## src/rtl/mem_arb_pkg.sv

```systemverilog
// Shared types and defaults for the fetch/data RAM arbiter.
// Optional statistics build: define MEM_ARB_STATS_EN.
package mem_arb_pkg;

  localparam int ADDR_W_DEF = 12;
  localparam int DATA_W_DEF = 16;
  localparam int STARVE_W   = 4;

  typedef enum logic [1:0] {
    IDLE,
    RD_IF,
    RD_DM,
    WR
  } arb_state_e;

endpackage

```

## src/rtl/mem_arb_if.sv

```systemverilog
// Requester + RAM bundle seen by the arbiter.
// slave: arbiter side; master: processor/RAM side.
interface mem_arb_if #(
  parameter int ADDR_W = mem_arb_pkg::ADDR_W_DEF,
  parameter int DATA_W = mem_arb_pkg::DATA_W_DEF
) ();

  logic              if_req;
  logic [ADDR_W-1:0] if_addr;
  logic              if_gnt;
  logic              if_rvalid;
  logic [DATA_W-1:0] if_rdata;

  logic              dm_req;
  logic              dm_rw;
  logic [ADDR_W-1:0] dm_addr;
  logic [DATA_W-1:0] dm_wdata;
  logic              dm_gnt;
  logic              dm_rvalid;
  logic [DATA_W-1:0] dm_rdata;

  logic [ADDR_W-1:0] m_addr;
  logic [DATA_W-1:0] m_data;
  logic              m_rw;
  logic [DATA_W-1:0] m_q;

  modport slave (
    input  if_req, if_addr,
    input  dm_req, dm_rw, dm_addr, dm_wdata,
    input  m_q,
    output if_gnt, if_rvalid, if_rdata,
    output dm_gnt, dm_rvalid, dm_rdata,
    output m_addr, m_data, m_rw
  );

  modport master (
    output if_req, if_addr,
    output dm_req, dm_rw, dm_addr, dm_wdata,
    output m_q,
    input  if_gnt, if_rvalid, if_rdata,
    input  dm_gnt, dm_rvalid, dm_rdata,
    input  m_addr, m_data, m_rw
  );

endinterface

```

## src/rtl/mem_arb_starve_cnt.sv

```systemverilog
// Saturating count of consecutive denied fetch cycles.
// at_max tells the arbiter fetch must win the next conflict.
module mem_arb_starve_cnt
  import mem_arb_pkg::*;
#(
  parameter int MAX = 3
) (
  input  logic clock,
  input  logic reset_n,
  input  logic inc,
  input  logic clr,
  output logic at_max
);

  localparam logic [STARVE_W-1:0] MAX_C = STARVE_W'(MAX);

  logic [STARVE_W-1:0] cnt;

  // count denials, hold at MAX, clear on grant or drop
  always_ff @(posedge clock or negedge reset_n) begin
    if (!reset_n) begin
      cnt <= '0;
    end else if (clr) begin
      cnt <= '0;
    end else if (inc && cnt != MAX_C) begin
      cnt <= cnt + 1'b1;
    end
  end

  assign at_max = (cnt == MAX_C);

endmodule

```

## src/rtl/mem_arbiter.sv

```systemverilog
// Single-port RAM arbiter: data port first, fetch protected by starvation guard.
// Optional build MEM_ARB_STATS_EN adds conflict/stall counters.
module mem_arbiter
  import mem_arb_pkg::*;
#(
  parameter int ADDR_W     = ADDR_W_DEF,
  parameter int DATA_W     = DATA_W_DEF,
  parameter int STARVE_MAX = 3
) (
  input  logic        clock,
  input  logic        reset_n,
  mem_arb_if.slave    bus
`ifdef MEM_ARB_STATS_EN
  ,
  output logic [15:0] stat_conflicts,
  output logic [15:0] stat_if_stall
`endif
);

  arb_state_e        state_q;
  arb_state_e        state_d;
  logic              if_gnt;
  logic              dm_gnt;
  logic              if_rvalid;
  logic              dm_rvalid;
  logic              at_max;
  logic              if_wait;
  logic [ADDR_W-1:0] addr_q;
  logic [ADDR_W-1:0] addr_d;

  mem_arb_starve_cnt #(
    .MAX (STARVE_MAX)
  ) u_starve (
    .clock   (clock),
    .reset_n (reset_n),
    .inc     (if_wait),
    .clr     (!if_wait),
    .at_max  (at_max)
  );

  // record which access went to the RAM this cycle
  always_ff @(posedge clock or negedge reset_n) begin
    if (!reset_n) begin
      state_q <= IDLE;
      addr_q  <= '0;
    end else begin
      state_q <= state_d;
      addr_q  <= addr_d;
    end
  end

  // grant, next access record and read-valid decode
  always_comb begin
    if_gnt    = 1'b0;
    dm_gnt    = 1'b0;
    state_d   = IDLE;
    if_rvalid = 1'b0;
    dm_rvalid = 1'b0;
    if (reset_n) begin
      if (bus.dm_req && !(bus.if_req && at_max)) begin
        dm_gnt = 1'b1;
      end else if (bus.if_req) begin
        if_gnt = 1'b1;
      end
    end
    unique case (1'b1)
      if_gnt:                 state_d = RD_IF;
      (dm_gnt && bus.dm_rw):  state_d = WR;
      (dm_gnt && !bus.dm_rw): state_d = RD_DM;
      default:                state_d = IDLE;
    endcase
    unique case (state_q)
      RD_IF:   if_rvalid = 1'b1;
      RD_DM:   dm_rvalid = 1'b1;
      default: ;
    endcase
  end

  assign if_wait = bus.if_req && !if_gnt;
  assign addr_d  = if_gnt ? bus.if_addr :
                   dm_gnt ? bus.dm_addr : addr_q;

  assign bus.if_gnt    = if_gnt;
  assign bus.dm_gnt    = dm_gnt;
  assign bus.if_rvalid = if_rvalid;
  assign bus.dm_rvalid = dm_rvalid;
  assign bus.if_rdata  = bus.m_q;
  assign bus.dm_rdata  = bus.m_q;
  assign bus.m_addr    = addr_d;
  assign bus.m_rw      = dm_gnt && bus.dm_rw;
  assign bus.m_data    = (dm_gnt && bus.dm_rw) ? bus.dm_wdata : '0;

`ifdef MEM_ARB_STATS_EN
  // saturating conflict and fetch-stall counters
  always_ff @(posedge clock or negedge reset_n) begin
    if (!reset_n) begin
      stat_conflicts <= '0;
      stat_if_stall  <= '0;
    end else begin
      if (bus.if_req && bus.dm_req && stat_conflicts != 16'hFFFF)
        stat_conflicts <= stat_conflicts + 16'd1;
      if (if_wait && stat_if_stall != 16'hFFFF)
        stat_if_stall <= stat_if_stall + 16'd1;
    end
  end
`endif

endmodule
```

## src/flat_wrapper.sv

```systemverilog
// flat-port wrapper written by rule: the top's interface ports become plain ports
module mem_arbiter_flat import mem_arb_pkg::*;
#(
  parameter int ADDR_W     = ADDR_W_DEF,
  parameter int DATA_W     = DATA_W_DEF,
  parameter int STARVE_MAX = 3
)
  (clock, reset_n, bus_if_req, bus_if_addr, bus_dm_req, bus_dm_rw, bus_dm_addr, bus_dm_wdata, bus_m_q, bus_if_gnt, bus_if_rvalid, bus_if_rdata, bus_dm_gnt, bus_dm_rvalid, bus_dm_rdata, bus_m_addr, bus_m_data, bus_m_rw);
  mem_arb_if #(.ADDR_W(ADDR_W), .DATA_W(DATA_W)) bus_i ();
  input  logic clock;
  input  logic reset_n;
  input wire logic [$bits(bus_i.if_req)-1:0] bus_if_req;
  input wire logic [$bits(bus_i.if_addr)-1:0] bus_if_addr;
  input wire logic [$bits(bus_i.dm_req)-1:0] bus_dm_req;
  input wire logic [$bits(bus_i.dm_rw)-1:0] bus_dm_rw;
  input wire logic [$bits(bus_i.dm_addr)-1:0] bus_dm_addr;
  input wire logic [$bits(bus_i.dm_wdata)-1:0] bus_dm_wdata;
  input wire logic [$bits(bus_i.m_q)-1:0] bus_m_q;
  output wire logic [$bits(bus_i.if_gnt)-1:0] bus_if_gnt;
  output wire logic [$bits(bus_i.if_rvalid)-1:0] bus_if_rvalid;
  output wire logic [$bits(bus_i.if_rdata)-1:0] bus_if_rdata;
  output wire logic [$bits(bus_i.dm_gnt)-1:0] bus_dm_gnt;
  output wire logic [$bits(bus_i.dm_rvalid)-1:0] bus_dm_rvalid;
  output wire logic [$bits(bus_i.dm_rdata)-1:0] bus_dm_rdata;
  output wire logic [$bits(bus_i.m_addr)-1:0] bus_m_addr;
  output wire logic [$bits(bus_i.m_data)-1:0] bus_m_data;
  output wire logic [$bits(bus_i.m_rw)-1:0] bus_m_rw;
  assign bus_i.if_req = bus_if_req;
  assign bus_i.if_addr = bus_if_addr;
  assign bus_i.dm_req = bus_dm_req;
  assign bus_i.dm_rw = bus_dm_rw;
  assign bus_i.dm_addr = bus_dm_addr;
  assign bus_i.dm_wdata = bus_dm_wdata;
  assign bus_i.m_q = bus_m_q;
  assign bus_if_gnt = bus_i.if_gnt;
  assign bus_if_rvalid = bus_i.if_rvalid;
  assign bus_if_rdata = bus_i.if_rdata;
  assign bus_dm_gnt = bus_i.dm_gnt;
  assign bus_dm_rvalid = bus_i.dm_rvalid;
  assign bus_dm_rdata = bus_i.dm_rdata;
  assign bus_m_addr = bus_i.m_addr;
  assign bus_m_data = bus_i.m_data;
  assign bus_m_rw = bus_i.m_rw;
  mem_arbiter #(.ADDR_W(ADDR_W), .DATA_W(DATA_W), .STARVE_MAX(STARVE_MAX)) u_core (.clock(clock), .reset_n(reset_n), .bus(bus_i));
endmodule
```

## config.mk

```make
export PLATFORM = ihp-sg13g2
export DESIGN_NAME = mem_arbiter_flat
export DESIGN_NICKNAME = d
export VERILOG_FILES = /design/src/rtl/mem_arb_pkg.sv /design/src/rtl/mem_arb_if.sv /design/src/rtl/mem_arb_starve_cnt.sv /design/src/rtl/mem_arbiter.sv /design/src/flat_wrapper.sv
export SDC_FILE = /design/constraint.sdc
export NUM_CORES = 1
export LEC_CHECK = 0
export BUFFER_PORTS_ARGS = -buffer_cell sg13g2_buf_4
export CORE_MARGIN = 22
export CORE_UTILIZATION = 38
export CTS_CLUSTER_DIAMETER = 200
export DETAILED_ROUTE_END_ITERATION = 12
export GPL_ROUTABILITY_DRIVEN = 1
export HOLD_SLACK_MARGIN = 0.15
export PLACE_DENSITY_LB_ADDON = 0.25
export SYNTH_ARGS = -nofsm -noshare
export SYNTH_HDL_FRONTEND = slang
export SYNTH_SLANG_ARGS = --single-unit
```

## constraint.sdc

```tcl
create_clock -name clock -period 1 [get_ports clock]
set_input_delay 0.05 -clock clock [delete_from_list [all_inputs] [get_ports clock]]
set_output_delay 0.05 -clock clock [all_outputs]
set_load 0.01 [all_outputs]
```

## ihp-sg13g2_excerpts/config.mk

```make
# Some lines of ihp-sg13g2/config.mk
# The design's config.mk overrides what is set with ?=.
export DONT_USE_CELLS += \
sg13g2_lgcp_1 \
sg13g2_sighold \
sg13g2_slgcp_1 \
sg13g2_dfrbp_2
export IO_PLACER_V ?= Metal2
export IO_PLACER_H ?= Metal3
export MIN_ROUTING_LAYER    ?= Metal2
export MAX_ROUTING_LAYER    ?= Metal5
```

## ihp-sg13g2_excerpts/tech.lef

```lef
# Some lines of ihp-sg13g2/lef/sg13g2_tech.lef
LAYER Metal1
  TYPE ROUTING ;
  DIRECTION HORIZONTAL ;
  PITCH 0.42 ;
  WIDTH 0.16 ;
END Metal1
LAYER Metal2
  TYPE ROUTING ;
  DIRECTION VERTICAL ;
  PITCH 0.48 ;
  WIDTH 0.20 ;
END Metal2
LAYER Metal3
  TYPE ROUTING ;
  DIRECTION HORIZONTAL ;
  PITCH 0.42 ;
  WIDTH 0.20 ;
END Metal3
LAYER Metal4
  TYPE ROUTING ;
  DIRECTION VERTICAL ;
  PITCH 0.48 ;
  WIDTH 0.20 ;
END Metal4
LAYER Metal5
  TYPE ROUTING ;
  DIRECTION HORIZONTAL ;
  PITCH 0.42 ;
  WIDTH 0.20 ;
END Metal5
# Some lines of ihp-sg13g2/lef/sg13g2_stdcell.lef
SITE CoreSite
  CLASS CORE ;
  SIZE 0.48 BY 3.78 ;
END CoreSite
```

## ihp-sg13g2_excerpts/setRC.tcl

```tcl
# Some lines of ihp-sg13g2/setRC.tcl
# kohm/um and pF/um, for estimates until the routed wires are extracted.
set_layer_rc -layer Metal2 -resistance 2.53519E-03 -capacitance 1.69121E-04
set_layer_rc -layer Metal3 -resistance 1.54329E-03 -capacitance 1.82832E-04
set_layer_rc -layer Metal4 -resistance 6.31424E-04 -capacitance 1.66454E-04
set_layer_rc -layer Metal5 -resistance 6.84051E-04 -capacitance 8.57431E-05
set_wire_rc -signal -resistance 2.07259E-03 -capacitance 1.73072E-04
set_wire_rc -clock -resistance 2.48603E-03 -capacitance 1.44812E-04
```

## ihp-sg13g2_excerpts/cells.lib

```liberty
/* Excerpt of the cell library that the flow read, with its values unchanged. Cells: for some kinds
   of gate, the type with the most instances after synthesis of the first run. It also covers part
   of the worst setup path after synthesis of the first run. Delay tables are given for some arcs of
   that path, cut to the rows and columns near its slews and loads. Where several tables fit an
   arc's edges, the slowest sets its delay; tables that set no delay on this path are left out.
   Further tables are examples, with their first few index points only. Other cells, attributes and
   tables are omitted. */
/* ihp-sg13g2/lib/sg13g2_stdcell_typ_1p20V_25C.lib */
library (sg13g2_stdcell_typ_1p20V_25C) {
  delay_model : table_lookup;
  capacitive_load_unit (1,pf);
  leakage_power_unit : "1pW";
  time_unit : "1ns";
  voltage_unit : "1V";
  input_threshold_pct_fall : 50;
  input_threshold_pct_rise : 50;
  nom_temperature : 25;
  nom_voltage : 1.2;
  output_threshold_pct_fall : 50;
  output_threshold_pct_rise : 50;
  slew_lower_threshold_pct_fall : 20;
  slew_lower_threshold_pct_rise : 20;
  slew_upper_threshold_pct_fall : 80;
  slew_upper_threshold_pct_rise : 80;
  operating_conditions (sg13g2_stdcell_typ_1p20V_25C) {
    process : 1;
    temperature : 25;
    voltage : 1.2;
  }
  lu_table_template (TIMING_DELAY_7x7ds1) {
    variable_1 : input_net_transition;
    variable_2 : total_output_net_capacitance;
  }
  power_lut_template (passive_POWER_7x1ds1) {
    variable_1 : input_transition_time;
  }
  cell (sg13g2_a221oi_1) {
    area : 14.5152;
    pin (Y) {
      direction : "output";
      function : "!((A1*A2)+(B1*B2)+C1)";
      timing () {
        related_pin : "A2";
        timing_sense : negative_unate;
        timing_type : combinational;
        when : "(A1 * B1 * !B2 * !C1)";
        cell_rise (TIMING_DELAY_7x7ds1) {
          index_1 ("0.0186, 0.0966, 0.174");
          index_2 ("0.001, 0.0234, 0.039");
          values ( \
            "0.118621, 0.318279, 0.455509", \
            "0.148888, 0.349803, 0.48724", \
            "0.16945, 0.373222, 0.510878" \
          );
        }
      }
    }
    pin (A1) {
      direction : "input";
      capacitance : 0.00296655;
      rise_capacitance : 0.00294125;
      fall_capacitance : 0.00299185;
    }
    pin (A2) {
      direction : "input";
      capacitance : 0.00300247;
      rise_capacitance : 0.00305076;
      fall_capacitance : 0.00295419;
    }
    pin (B1) {
      direction : "input";
      capacitance : 0.00292453;
      rise_capacitance : 0.00291621;
      fall_capacitance : 0.00293285;
    }
    pin (B2) {
      direction : "input";
      capacitance : 0.00302059;
      rise_capacitance : 0.00308525;
      fall_capacitance : 0.00295594;
    }
    pin (C1) {
      direction : "input";
      capacitance : 0.0028559;
      rise_capacitance : 0.00293337;
      fall_capacitance : 0.00277843;
    }
  }
  cell (sg13g2_and2_1) {
    area : 9.072;
    cell_leakage_power : 137.61;
    pin (X) {
      direction : "output";
      function : "(A*B)";
    }
    pin (A) {
      direction : "input";
      capacitance : 0.00254256;
      rise_capacitance : 0.00254437;
      fall_capacitance : 0.00254074;
    }
    pin (B) {
      direction : "input";
      capacitance : 0.00253612;
      rise_capacitance : 0.0025895;
      fall_capacitance : 0.00248274;
    }
  }
  cell (sg13g2_and3_2) {
    area : 12.7008;
    pin (X) {
      direction : "output";
      function : "(A*B*C)";
      timing () {
        related_pin : "C";
        timing_sense : positive_unate;
        timing_type : combinational;
        cell_fall (TIMING_DELAY_7x7ds1) {
          index_1 ("0.0186, 0.0966");
          index_2 ("0.001, 0.0468");
          values ( \
            "0.0819688, 0.148998", \
            "0.122864, 0.19063" \
          );
        }
      }
    }
    pin (A) {
      direction : "input";
      capacitance : 0.00255446;
      rise_capacitance : 0.00255073;
      fall_capacitance : 0.00255819;
    }
    pin (B) {
      direction : "input";
      capacitance : 0.00252396;
      rise_capacitance : 0.00257083;
      fall_capacitance : 0.00247709;
    }
    pin (C) {
      direction : "input";
      capacitance : 0.00252784;
      rise_capacitance : 0.00258596;
      fall_capacitance : 0.00246972;
    }
  }
  cell (sg13g2_buf_1) {
    area : 7.2576;
    cell_leakage_power : 110.317;
    pin (X) {
      direction : "output";
      function : "A";
    }
    pin (A) {
      direction : "input";
      capacitance : 0.00226339;
      rise_capacitance : 0.00229273;
      fall_capacitance : 0.00223405;
    }
  }
  cell (sg13g2_buf_8) {
    area : 23.5872;
    pin (X) {
      direction : "output";
      function : "A";
      timing () {
        related_pin : "A";
        timing_sense : positive_unate;
        timing_type : combinational;
        cell_fall (TIMING_DELAY_7x7ds1) {
          index_1 ("0.0186, 0.0966");
          index_2 ("0.001, 0.1872, 0.312");
          values ( \
            "0.0630408, 0.128584, 0.164302", \
            "0.100198, 0.166951, 0.202729" \
          );
        }
      }
    }
    pin (A) {
      direction : "input";
      capacitance : 0.00856578;
      rise_capacitance : 0.00870885;
      fall_capacitance : 0.00842272;
    }
  }
  cell (sg13g2_dfrbpq_1) {
    area : 48.9888;
    cell_leakage_power : 510.516;
    pin (Q) {
      direction : "output";
      function : "IQ";
      timing () {
        related_pin : "CLK";
        timing_sense : non_unate;
        timing_type : rising_edge;
        cell_fall (TIMING_DELAY_7x7ds1) {
          index_1 ("0.0186, 0.0966, 0.174");
          index_2 ("0.001, 0.0234");
          values ( \
            "0.154285, 0.209118", \
            "0.191894, 0.246853", \
            "0.217177, 0.272107" \
          );
        }
      }
    }
    pin (CLK) {
      direction : "input";
      capacitance : 0.00276968;
      rise_capacitance : 0.00296935;
      fall_capacitance : 0.00253673;
      internal_power () {
        rise_power (passive_POWER_7x1ds1) {
          index_1 ("0.0186, 0.0966");
          values ( \
            "0.0110468, 0.0106605" \
          );
        }
      }
    }
    pin (D) {
      direction : "input";
      capacitance : 0.00141962;
      rise_capacitance : 0.00140953;
      fall_capacitance : 0.00142972;
    }
    pin (RESET_B) {
      direction : "input";
      capacitance : 0.00508666;
      rise_capacitance : 0.00509659;
      fall_capacitance : 0.00507838;
    }
    ff (IQ,IQN) {
      clear : "RESET_B'";
      clocked_on : "CLK";
      next_state : "D";
    }
  }
  cell (sg13g2_inv_1) {
    area : 5.4432;
    cell_leakage_power : 63.0032;
    pin (Y) {
      direction : "output";
      function : "!(A)";
    }
    pin (A) {
      direction : "input";
      capacitance : 0.00286745;
      rise_capacitance : 0.0029192;
      fall_capacitance : 0.00281571;
    }
  }
  cell (sg13g2_nand4_1) {
    area : 10.8864;
    pin (Y) {
      direction : "output";
      function : "!(A*B*C*D)";
      timing () {
        related_pin : "D";
        timing_sense : negative_unate;
        timing_type : combinational;
        cell_fall (TIMING_DELAY_7x7ds1) {
          index_1 ("0.0186, 0.0966");
          index_2 ("0.001, 0.0234, 0.039");
          values ( \
            "0.0829563, 0.26089, 0.383439", \
            "0.108794, 0.289985, 0.412895" \
          );
        }
      }
    }
    pin (A) {
      direction : "input";
      capacitance : 0.00287103;
      rise_capacitance : 0.00290247;
      fall_capacitance : 0.00283958;
    }
    pin (B) {
      direction : "input";
      capacitance : 0.00301034;
      rise_capacitance : 0.00310698;
      fall_capacitance : 0.00291369;
    }
    pin (C) {
      direction : "input";
      capacitance : 0.00302907;
      rise_capacitance : 0.00313842;
      fall_capacitance : 0.00291972;
    }
    pin (D) {
      direction : "input";
      capacitance : 0.00299934;
      rise_capacitance : 0.00312127;
      fall_capacitance : 0.00287742;
    }
  }
  cell (sg13g2_nor2_1) {
    area : 7.2576;
    cell_leakage_power : 82.9235;
    pin (Y) {
      direction : "output";
      function : "!(A+B)";
    }
    pin (A) {
      direction : "input";
      capacitance : 0.00304068;
      rise_capacitance : 0.00301218;
      fall_capacitance : 0.00306918;
    }
    pin (B) {
      direction : "input";
      capacitance : 0.00291906;
      rise_capacitance : 0.00299277;
      fall_capacitance : 0.00284534;
    }
  }
  cell (sg13g2_nor2_2) {
    area : 10.8864;
    pin (Y) {
      direction : "output";
      function : "!(A+B)";
      timing () {
        related_pin : "A";
        timing_sense : negative_unate;
        timing_type : combinational;
        cell_rise (TIMING_DELAY_7x7ds1) {
          index_1 ("0.0186, 0.0966, 0.174");
          index_2 ("0.001, 0.0234, 0.039");
          values ( \
            "0.0393946, 0.106203, 0.15156", \
            "0.0627281, 0.136898, 0.183051", \
            "0.0745904, 0.16073, 0.209575" \
          );
        }
      }
    }
    pin (A) {
      direction : "input";
      capacitance : 0.00580332;
      rise_capacitance : 0.0057576;
      fall_capacitance : 0.00584904;
    }
    pin (B) {
      direction : "input";
      capacitance : 0.00560432;
      rise_capacitance : 0.00575112;
      fall_capacitance : 0.00545751;
    }
  }
}
```

==> Use of the excerpt's cells after synthesis of the first run <==
{ "synth_cells_by_type": {"columns": ["cell_type", "n", "area_um2"], "rows": [
  ["buf_1", 33, 239.5],
  ["inv_1", 27, 147.0],
  ["dfrbpq_1", 18, 881.8],
  ["and2_1", 17, 154.2],
  ["nor2_1", 17, 123.4],
  ["a221oi_1", 12, 174.2],
  ["buf_8", 2, 47.2],
  ["and3_2", 1, 12.7],
  ["nand4_1", 1, 10.9],
  ["nor2_2", 1, 10.9],
  ["other types (13)", 21, 208.7],
  ["total", 150, 2010.4]
]} }

==> Cell delays on the worst setup path before layout of the first run <==
Ideal clock, no wire load.
{ "synth_launch": {"kind": "register to register", "launch_clock_arrival_ns": 0.0000} }
{ "synth_path_arcs": {"columns": ["cell_type", "pins", "edges", "in_slew_ns", "fanout", "output_load_pF", "arc_delay_ns", "out_arrival_ns"], "rows": [
  ["dfrbpq_1", "CLK to Q", "rise to fall", 0.0000, 4, 0.0148, 0.1790, 0.1790],
  ["nor2_2", "A to Y", "fall to rise", 0.0540, 4, 0.0124, 0.0856, 0.2646],
  ["nand4_1", "D to Y", "rise to fall", 0.0709, 2, 0.0049, 0.1317, 0.3963],
  ["and3_2", "C to X", "fall to fall", 0.0964, 4, 0.0173, 0.1469, 0.5432],
  ["buf_8", "A to X", "fall to fall", 0.0443, 11, 0.0380, 0.0884, 0.6316],
  ["a221oi_1", "A2 to Y", "fall to rise", 0.0305, 2, 0.0114, 0.2161, 0.8477]
]} }
{ "synth_capture": {"arrival_time_ns": 0.8477, "required_time_ns": 0.8224, "path_slack_ns": -0.0252} }

==> flow_metrics.env, run 1 <==
export IMPL_wl_metal4_um=267
export IMPL_clock_path_buffers=2
export IMPL_antenna_left=0
export IMPL_final_cell_mix="68 x buf_4, 40 x dlygate4sd3_1, 29 x inv_1"
export IMPL_cp_start_kind="flip-flop"
export IMPL_core_rowCount=19
export IMPL_dieWidth_um=117
export IMPL_drt_initial_drc_count=79
export IMPL_drc=0
export IMPL_netlist_area_um2=2010
export IMPL_ys_warn_count=1
export IMPL_clk_pin_slew_ns=0.04
export IMPL_antennaDiodeCount=0
export IMPL_fin_area_um2=4090
export IMPL_regArea_um2=884
export IMPL_p_leak_uw=0.127
export IMPL_grt_max_degree=9
export IMPL_violations="setup timing"
export IMPL_overflow=0
export IMPL_wl_um=7970
export IMPL_cts_num_sinks=18
export IMPL_die_area_um2=13600
export IMPL_drive_above_1_share=0.363
export IMPL_antenna_found_initial=0
export IMPL_dp_hpwl_um=5200
export IMPL_period_share=1.22
export IMPL_path_class="flip-flop to primary output"
export IMPL_path_max_fanout=7
export IMPL_ff2ff_path_depth=8
export IMPL_required_ns=0.95
export IMPL_ys_ff_latch=18
export IMPL_avgViaCountPerCell=5.16
export IMPL_wl_metal3_um=2730
export IMPL_finalCriticalPeriod_ns=1.22
export IMPL_power_uw=1970
export IMPL_hold_depth=2
export IMPL_place_congestion=0.564
export IMPL_avgRoutedWirePerCell_um=29.2
export IMPL_clkLatencyLatePin_ns=0.19
export IMPL_ys_types=23
export IMPL_cts_max_level=2
export IMPL_metal2_length_um=4980
export IMPL_drv_slew=0
export IMPL_multi_input_area_um2=677
export IMPL_root_buffer="buf_4"
export IMPL_finalWorstSetupSlack_ns=-0.222
export IMPL_syn_inst=150
export IMPL_die_y_um=117
export IMPL_drv_cap=0
export IMPL_rsz0062_at_grt="true"
export IMPL_layout_commonest_cell="buf_4"
export IMPL_portBuffers=77
export IMPL_grt_pass1_vias=1470
export IMPL_max_freq_mhz=819
export IMPL_vdd_drop_max_v=0.00369
export IMPL_cp_data_arrival_time_ns=1.17
export IMPL_nNetsFinal=334
export IMPL_grt_pass1_wl_um=11500
export IMPL_worstMarginPinSlew_ns=0.227
export IMPL_skew_ns=0.00481
export IMPL_synth_nets=211
export IMPL_cts_buffers=5
export IMPL_status="finished, violations left"
export IMPL_core_um2=5210
export IMPL_post_dp_cell_area_um2=2990
export IMPL_hold_class="primary input to flip-flop"
export IMPL_nWellTaps=0
export IMPL_final_hold_violation_count=0
export IMPL_io_pins=126
export IMPL_syn_avg_cell_area_um2=13.4
export IMPL_start_util=0.386
export IMPL_drv_fanout=0
export IMPL_power_density_nw_per_um2=483
export IMPL_syn_to_final_growth_pct=103
export IMPL_cts_tree="built"
export IMPL_endpoint_kind="primary output"
export IMPL_dr_pass1_iters=4
export IMPL_max_slew_margin=0.910
export IMPL_seq_area_frac_synth=0.439
export IMPL_fillers=195
export IMPL_track_usage=0.0800
export IMPL_vias=1409
export IMPL_finalSetupViolCount=37
==> layout make-up <==
type | instances | share of cell area
clock inverter | 2 | 0.00266
multi-input combinational | 68 | 0.165
sequential | 18 | 0.216
clock buffer | 5 | 0.0177
timing repair buffer | 153 | 0.562
inverter | 27 | 0.0359
==> sequential cells by signal, summed over array words and instances (netlist names) <==
name	count
u_core.state_q	2
u_core.addr_q	12
u_core.u_starve.cnt	4
==> logic make-up (layout without fill, tap and decap cells) <==
group                     Yosys count  count (layout)  share of synthesized area
buffers and inverters              64             187                      0.227
and+or+nand+nor                    48              48                      0.206
AOI/OAI and AO/OA                  19              19                      0.121
DFF                                18              18                      0.439
xor gates and xnor gates            1               1                    0.00722
==> metal layers <==
layer / global-route usage / part of all wire
Metal2: 0.233 / 0.62
Metal4: 0.00315 / 0.034
Metal5: 0 / 0
Metal3: 0.102 / 0.34
==> final timing paths <==
check / startpoint / to / slack (ns)
setup reg to reg: u_core.u_starve.cnt[2] / u_core.addr_q[7] / -0.12
min in group asynchronous: reset_n / u_core.addr_q[0] / 0.23
hold / removal: reset_n / u_core.state_q[1] / 0.09
max in group asynchronous: reset_n / u_core.addr_q[8] / 0.47
setup / recovery: u_core.u_starve.cnt[2] / bus_m_addr[4] / -0.22
hold reg to reg: u_core.addr_q[9] / u_core.addr_q[9] / 0.32
==> through the flow <==
stage / hold WS, ns / TNS, ns / util / setup slack, ns / instances
3_3_place_gp: 0.100 / 0 / 0.574 / 0.0556 / 208
4_1_cts: 0.0778 / -4.03 / 0.756 / -0.201 / 268
2_1_floorplan: 0.137 / 0 / - / 0.0221 / 150
5_1_grt: 0.0847 / -7.69 / 0.786 / -0.288 / 273
3_5_place_dp: 0.100 / -0.0392 / 0.574 / -0.0236 / 208
6_report: 0.0894 / -4.75 / 0.786 / -0.222 / 273
==> report_power, final <==
part	total, uW	switching, uW	internal, uW
logic	559	210	349
registers	1060	14.9	1040
clock network	359	169	190
==> synth_stat cells, drive strengths merged <==
library cell | number | area, um^2
buf | 37 | 310
inv | 27 | 147
dfrbpq | 18 | 882
nor2 | 18 | 134
and2 | 17 | 154
a221oi | 12 | 174
a21oi | 4 | 41.7
nand2 | 3 | 21.8
o21ai | 3 | 27.2
nor2b | 2 | 18.1
nor3 | 2 | 18.1
and3 | 1 | 12.7
and4 | 1 | 16.3
nand2b | 1 | 9.07
nand3 | 1 | 9.07
nand4 | 1 | 10.9
or2 | 1 | 9.07
xnor2 | 1 | 14.5
==> critical path, cell delays in order (launching register included) <==
cell and delay [ns]:
dfrbpq_2 0.19, nor2_2 0.06, nand4_1 0.12, and3_2 0.15, buf_4 0.10, a221oi_1 0.21, buf_4 0.16
==> repair_timing <==
action,4_1_cts,5_1_grt
gates resized for setup,14,15
setup buffers,14,3
hold buffers,39,2
pin swaps,18,13
endpoints found under the setup margin,31,43
endpoints found under the hold margin,48,2
(Power assumes the default switching activity.)
==> run 2: changes to the inputs <==
--- a/config.mk
+++ b/config.mk
@@ -6,7 +6,7 @@
 export NUM_CORES = 1
 export LEC_CHECK = 0
 export BUFFER_PORTS_ARGS = -buffer_cell sg13g2_buf_4
-export CORE_MARGIN = 22
+export CORE_MARGIN = 18
 export CORE_UTILIZATION = 38
 export CTS_CLUSTER_DIAMETER = 200
 export DETAILED_ROUTE_END_ITERATION = 12
==> flow_metrics.env, run 2 (synthesized netlist as in run 1, its figures left out) <==
export IMPL_status="finished, violations left"
export IMPL_violations="setup timing"
export IMPL_nWellTaps=0
export IMPL_root_buffer="buf_4"
export IMPL_power_density_nw_per_um2=480
export IMPL_power_uw=1970
export IMPL_cts_tree="built"
export IMPL_portBuffers=77
export IMPL_cp_start_kind="flip-flop"
export IMPL_path_cells="nor2_2 > nand4_1 > and3_2 > buf_2 > a221oi_1 > buf_4"
export IMPL_cp_data_arrival_time_ns=1.19
export IMPL_metal2_length_um=4650
export IMPL_finalWorstSetupSlack_ns=-0.241
export IMPL_syn_to_final_growth_pct=104
export IMPL_wl_um=7490
export IMPL_fin_area_um2=4110
export IMPL_multi_input_area_um2=673
export IMPL_drv_cap=0
export IMPL_wl_metal4_um=98
export IMPL_dieWidth_um=109
export IMPL_regMostFlops="u_core.addr_q"
export IMPL_worstMarginPinSlew_ns=0.258
export IMPL_core_um2=5210
export IMPL_clk_pin_slew_ns=0.04
export IMPL_combPwrFrac=0.283
export IMPL_fin_util=0.789
export IMPL_drv_fanout=0
export IMPL_nNetsFinal=335
export IMPL_period_share=1.24
export IMPL_vias=1370
export IMPL_skew_ns=0.00163
export IMPL_cts_buffers=5
export IMPL_track_usage=0.0837
export IMPL_endpoint_kind="primary output"
export IMPL_drv_slew=0
export IMPL_rsz0062_at_grt="true"
export IMPL_path_max_fanout=7
export IMPL_max_slew_margin=0.897
export IMPL_p_leak_uw=0.122
export IMPL_antenna_left=0
export IMPL_largest_reg_flops=12
export IMPL_ff2ff_path_depth=7
export IMPL_fillers=214
export IMPL_antenna_found_initial=0
export IMPL_intPower_uw=1580
export IMPL_drt_initial_drc_count=132
export IMPL_drive_above_1_share=0.376
export IMPL_min_delay_worst_endpoint="u_core.u_starve.cnt[1]"
export IMPL_start_util=0.386
export IMPL_die_y_um=109
export IMPL_post_dp_cell_area_um2=2990
export IMPL_path_class="flip-flop to primary output"
export IMPL_grt_max_degree=9
export IMPL_required_ns=0.95
export IMPL_avgViaCountPerCell=5.00
export IMPL_top_regs="u_core.addr_q: 12 flops, u_core.u_starve.cnt: 4 flops, u_core.state_q: 2 flops"
export IMPL_clkPwrFrac=0.180
export IMPL_power_switching_uw=388
export IMPL_final_cell_mix="67 x buf_4, 40 x dlygate4sd3_1, 29 x inv_1"
export IMPL_regArea_um2=885
export IMPL_max_stage_delay_ns=0.21
export IMPL_r2r_end="u_core.addr_q[9]"
export IMPL_vdd_drop_max_v=0.0121
export IMPL_hold_class="primary input to flip-flop"
export IMPL_place_congestion=0.544
export IMPL_grt_pass1_wl_um=10800
export IMPL_ff2ff_setup_slack_ns=-0.11
export IMPL_die_area_um2=11800
export IMPL_r2r_start="u_core.u_starve.cnt[3]"
export IMPL_overflow=0
export IMPL_cts_num_sinks=18
export IMPL_slowest_stage="a221oi_1"
export IMPL_final_hold_violation_count=0
export IMPL_io_pins=126
export IMPL_hold_depth=4
export IMPL_antennaDiodeCount=0
export IMPL_clkLatencyLatePin_ns=0.18
export IMPL_drc=0
export IMPL_hp_start="reset_n"
export IMPL_avgRoutedWirePerCell_um=27.3
export IMPL_max_freq_mhz=806
export IMPL_core_rowCount=19
export IMPL_layout_commonest_cell="buf_4"
export IMPL_cts_max_level=2
export IMPL_wl_metal3_um=2740
export IMPL_dp_hpwl_um=4930
export IMPL_clock_path_buffers=2
export IMPL_seqPwrFrac=0.537
export IMPL_dr_pass1_iters=4
export IMPL_finalCriticalPeriod_ns=1.24
export IMPL_grt_pass1_vias=1449
export IMPL_swShare=0.197
export IMPL_finalSetupViolCount=38
run 2: repair_timing:
action,4_1_cts,5_1_grt
setup endpoints to repair,34,42
hold endpoints to repair,47,1
resized for setup,16,22
pin swaps,17,18
hold buffers,38,2
setup buffers,13,11
run 2: area by class of cell:
class | instances | share of cell area
Sequential cell | 18 | 0.216
Multi-Input combinational cell | 68 | 0.164
Clock inverter | 2 | 0.00265
Inverter | 27 | 0.0358
Clock buffer | 5 | 0.0177
Timing Repair Buffer | 154 | 0.564
run 2: power by group through the flow:
stage / clock, uW / combinational (uW) / sequential (uW)
final: 355 / 557 / 1060
after global routing: 401 / 603 / 1060
after CTS: 366 / 517 / 1060
after detailed placement: 0 / 366 / 1060
after global placement: 0 / 356 / 1060
after floorplan: 0 / 158 / 1060
run 2: worst max-delay path: cells and delay by family (launching register included):
kind / cells / cell delay [ns]
AO/OA/AOI/OAI: 1 / 0.21
buffers and inverters: 2 / 0.26
flip-flops: 1 / 0.19
AND/OR/NAND/NOR: 3 / 0.35
run 2: how the worst max path moves through the flow:
stage / start / to / slack [ns] / cells after the start
global route: u_core.u_starve.cnt[3] / bus_m_addr[0] / -0.35 / 6
global placement: u_core.u_starve.cnt[2] / bus_m_addr[1] / 0.04 / 7
detailed placement: u_core.u_starve.cnt[2] / bus_m_addr[2] / -0.05 / 6
floorplan: u_core.u_starve.cnt[2] / u_core.addr_q[10] / 0.02 / 5
finish: u_core.u_starve.cnt[3] / bus_m_addr[0] / -0.24 / 6
CTS: u_core.u_starve.cnt[2] / bus_m_addr[0] / -0.22 / 6
run 2: metal layers:
layer / global-route usage / share of wire
Metal3: 0.112 / 0.37
Metal5: 0 / 0
Metal4: 0.00162 / 0.013
Metal2: 0.240 / 0.62
run 2: metrics by stage:
stage | hold slack [ns] | setup TNS (ns) | instances | worst slack (ns)
final | 0.162 | -4.94 | 274 | -0.241
after global routing | 0.180 | -8.50 | 274 | -0.347
after CTS | 0.0810 | -4.54 | 268 | -0.225
after detailed placement | 0.100 | -0.219 | 211 | -0.0478
after global placement | 0.100 | 0 | 211 | 0.0386
after floorplan | 0.137 | 0 | 150 | 0.0221
==> run 3: changes to the inputs <==
--- a/config.mk
+++ b/config.mk
@@ -12,7 +12,7 @@
 export DETAILED_ROUTE_END_ITERATION = 12
 export GPL_ROUTABILITY_DRIVEN = 1
 export HOLD_SLACK_MARGIN = 0.15
-export PLACE_DENSITY_LB_ADDON = 0.25
+export PLACE_DENSITY_LB_ADDON = 0.1
 export SYNTH_ARGS = -nofsm -noshare
 export SYNTH_HDL_FRONTEND = slang
 export SYNTH_SLANG_ARGS = --single-unit
==> flow_metrics.env, run 3 (synthesized netlist as in run 1, its figures left out) <==
export IMPL_vdd_drop_max_v=0.00783
export IMPL_metal3_usage=0.101
export IMPL_seqPwrFrac=0.529
export IMPL_antennaDiodeCount=0
export IMPL_drv_fanout=0
export IMPL_cp_data_arrival_time_ns=1.19
export IMPL_avgRoutedWirePerCell_um=27.4
export IMPL_largest_reg_flops=12
export IMPL_final_hold_violation_count=0
export IMPL_endpoint_kind="primary output"
export IMPL_power_uw=2000
export IMPL_finalWorstSetupSlack_ns=-0.244
export IMPL_power_density_nw_per_um2=471
export IMPL_drt_initial_drc_count=124
export IMPL_status="finished, violations left"
export IMPL_violations="setup timing"
export IMPL_avgViaCountPerCell=5.04
export IMPL_metal2_length_um=4970
export IMPL_path_max_fanout=4
export IMPL_max_slew_margin=0.901
export IMPL_dieWidth_um=109
export IMPL_grt_pass1_wl_um=10400
export IMPL_hold_worst_slack_ns=0.166
export IMPL_rsz0062_at_grt="true"
export IMPL_nWellTaps=0
export IMPL_layout_commonest_cell="buf_4"
export IMPL_max_freq_mhz=804
export IMPL_drc=0
export IMPL_cts_buffers=5
export IMPL_antenna_left=0
export IMPL_worstMarginPinSlew_ns=0.249
export IMPL_clkLatencyLatePin_ns=0.19
export IMPL_metal2_usage=0.244
export IMPL_overflow=0
export IMPL_wl_metal3_um=2490
export IMPL_period_share=1.24
export IMPL_core_rowCount=19
export IMPL_grt_pass1_vias=1418
export IMPL_core_um2=5210
export IMPL_portBuffers=77
export IMPL_grt_busiest_layer="Metal2"
export IMPL_nNetsFinal=344
export IMPL_syn_to_final_growth_pct=111
export IMPL_layout_cells_non_filler=283
export IMPL_dp_cells=206
export IMPL_top_regs="u_core.addr_q: 12 flops, u_core.u_starve.cnt: 4 flops, u_core.state_q: 2 flops"
export IMPL_intPower_uw=1590
export IMPL_p_leak_uw=0.118
export IMPL_clock_path_buffers=2
export IMPL_required_ns=0.95
export IMPL_start_util=0.386
export IMPL_final_setup_tns_ns=-5.05
export IMPL_cts_tree="built"
export IMPL_swShare=0.202
export IMPL_cts_max_level=2
export IMPL_final_cell_mix="69 x buf_4, 42 x dlygate4sd3_1, 29 x inv_1"
export IMPL_wl_um=7760
export IMPL_grt_use_metal4=0
export IMPL_combPwrFrac=0.290
export IMPL_skew_ns=0.00368
export IMPL_die_area_um2=11800
export IMPL_dp_hpwl_um=4670
export IMPL_wl_metal4_um=308
export IMPL_vias=1426
export IMPL_io_pins=126
export IMPL_clk_pin_slew_ns=0.04
export IMPL_cp_start_kind="flip-flop"
export IMPL_fillers=199
export IMPL_drive_above_1_share=0.367
export IMPL_dr_pass1_iters=4
export IMPL_place_congestion=0.502
export IMPL_track_usage=0.0812
export IMPL_power_switching_uw=404
export IMPL_root_buffer="buf_4"
export IMPL_finalCriticalPeriod_ns=1.24
export IMPL_antenna_found_initial=0
export IMPL_path_class="flip-flop to primary output"
export IMPL_die_y_um=109
export IMPL_hold_class="primary input to flip-flop"
export IMPL_drv_cap=0
export IMPL_cts_num_sinks=18
export IMPL_clkPwrFrac=0.181
export IMPL_drv_slew=0
export IMPL_finalSetupViolCount=38
export IMPL_regMostFlops="u_core.addr_q"
export IMPL_grt_max_degree=9
[run 3: cell types whose count changed in the layout (fill, tap and decap cells not counted), sizes merged]
| cell | delta |
|---|---|
| dlygate4sd3 | +2 |
| buf | +7 |
[run 3: final timing paths]
kind                                   startpoint                      to  slack [ns]  depth (start not counted)
setup reg to reg           u_core.u_starve.cnt[3]       u_core.addr_q[11]       -0.09                          7
hold reg to reg                  u_core.addr_q[2]        u_core.addr_q[2]        0.32                          2
min in group asynchronous                 reset_n  u_core.u_starve.cnt[1]        0.18                          2
max in group asynchronous                 reset_n        u_core.addr_q[8]        0.37                          4
setup / recovery           u_core.u_starve.cnt[3]           bus_m_addr[5]       -0.24                          6
hold / removal                         bus_dm_req       u_core.state_q[1]        0.17                          3
[run 3: worst max-delay path, cell delays in order, from the launching register on]
cell and delay, ns:
dfrbpq_1 0.18, nor2_2 0.07, nand4_1 0.11, and3_2 0.14, buf_1 0.09, a221oi_1 0.24
buf_4 0.18
[run 3: area by class of cell]
cell class,instances,area (um^2),area share
inverters,27,147,0.0347
flip-flops and latches,18,884,0.208
repair buffers,163,2450,0.578
multi-input cells,68,673,0.159
clock buffers,5,72.6,0.0171
clock inverters,2,10.9,0.00257
[run 3: timing repair]
action,CTS,global route
pin swaps,23,16
endpoints found under the setup margin,31,42
setup buffers,17,19
hold buffers,40,2
gates resized for setup,15,19
endpoints found under the hold margin,50,1
[run 3: layer usage]
metal / share of wire / vias to the layer above
Metal1: - / 723
Metal2: 0.64 / 659
Metal3: 0.32 / 44
Metal4: 0.040 / 0
Metal5: 0 / -
[run 3: metrics by stage]
step | utilization | cell area, um^2 | setup WS, ns
2_1_floorplan | - | 2010 | 0.0221
3_3_place_gp | 0.576 | 3000 | 0.00925
3_5_place_dp | 0.576 | 3000 | -0.0238
4_1_cts | 0.765 | 3980 | -0.198
5_1_grt | 0.814 | 4240 | -0.287
6_report | 0.814 | 4240 | -0.244
[run 3: power by group through the flow]
stage	Combinational (uW)	Sequential, uW	Clock [uW]
6_report	579	1060	361
5_1_grt	617	1060	401
4_1_cts	532	1050	364
3_5_place_dp	369	1060	0
3_3_place_gp	362	1060	0
2_1_floorplan	158	1060	0
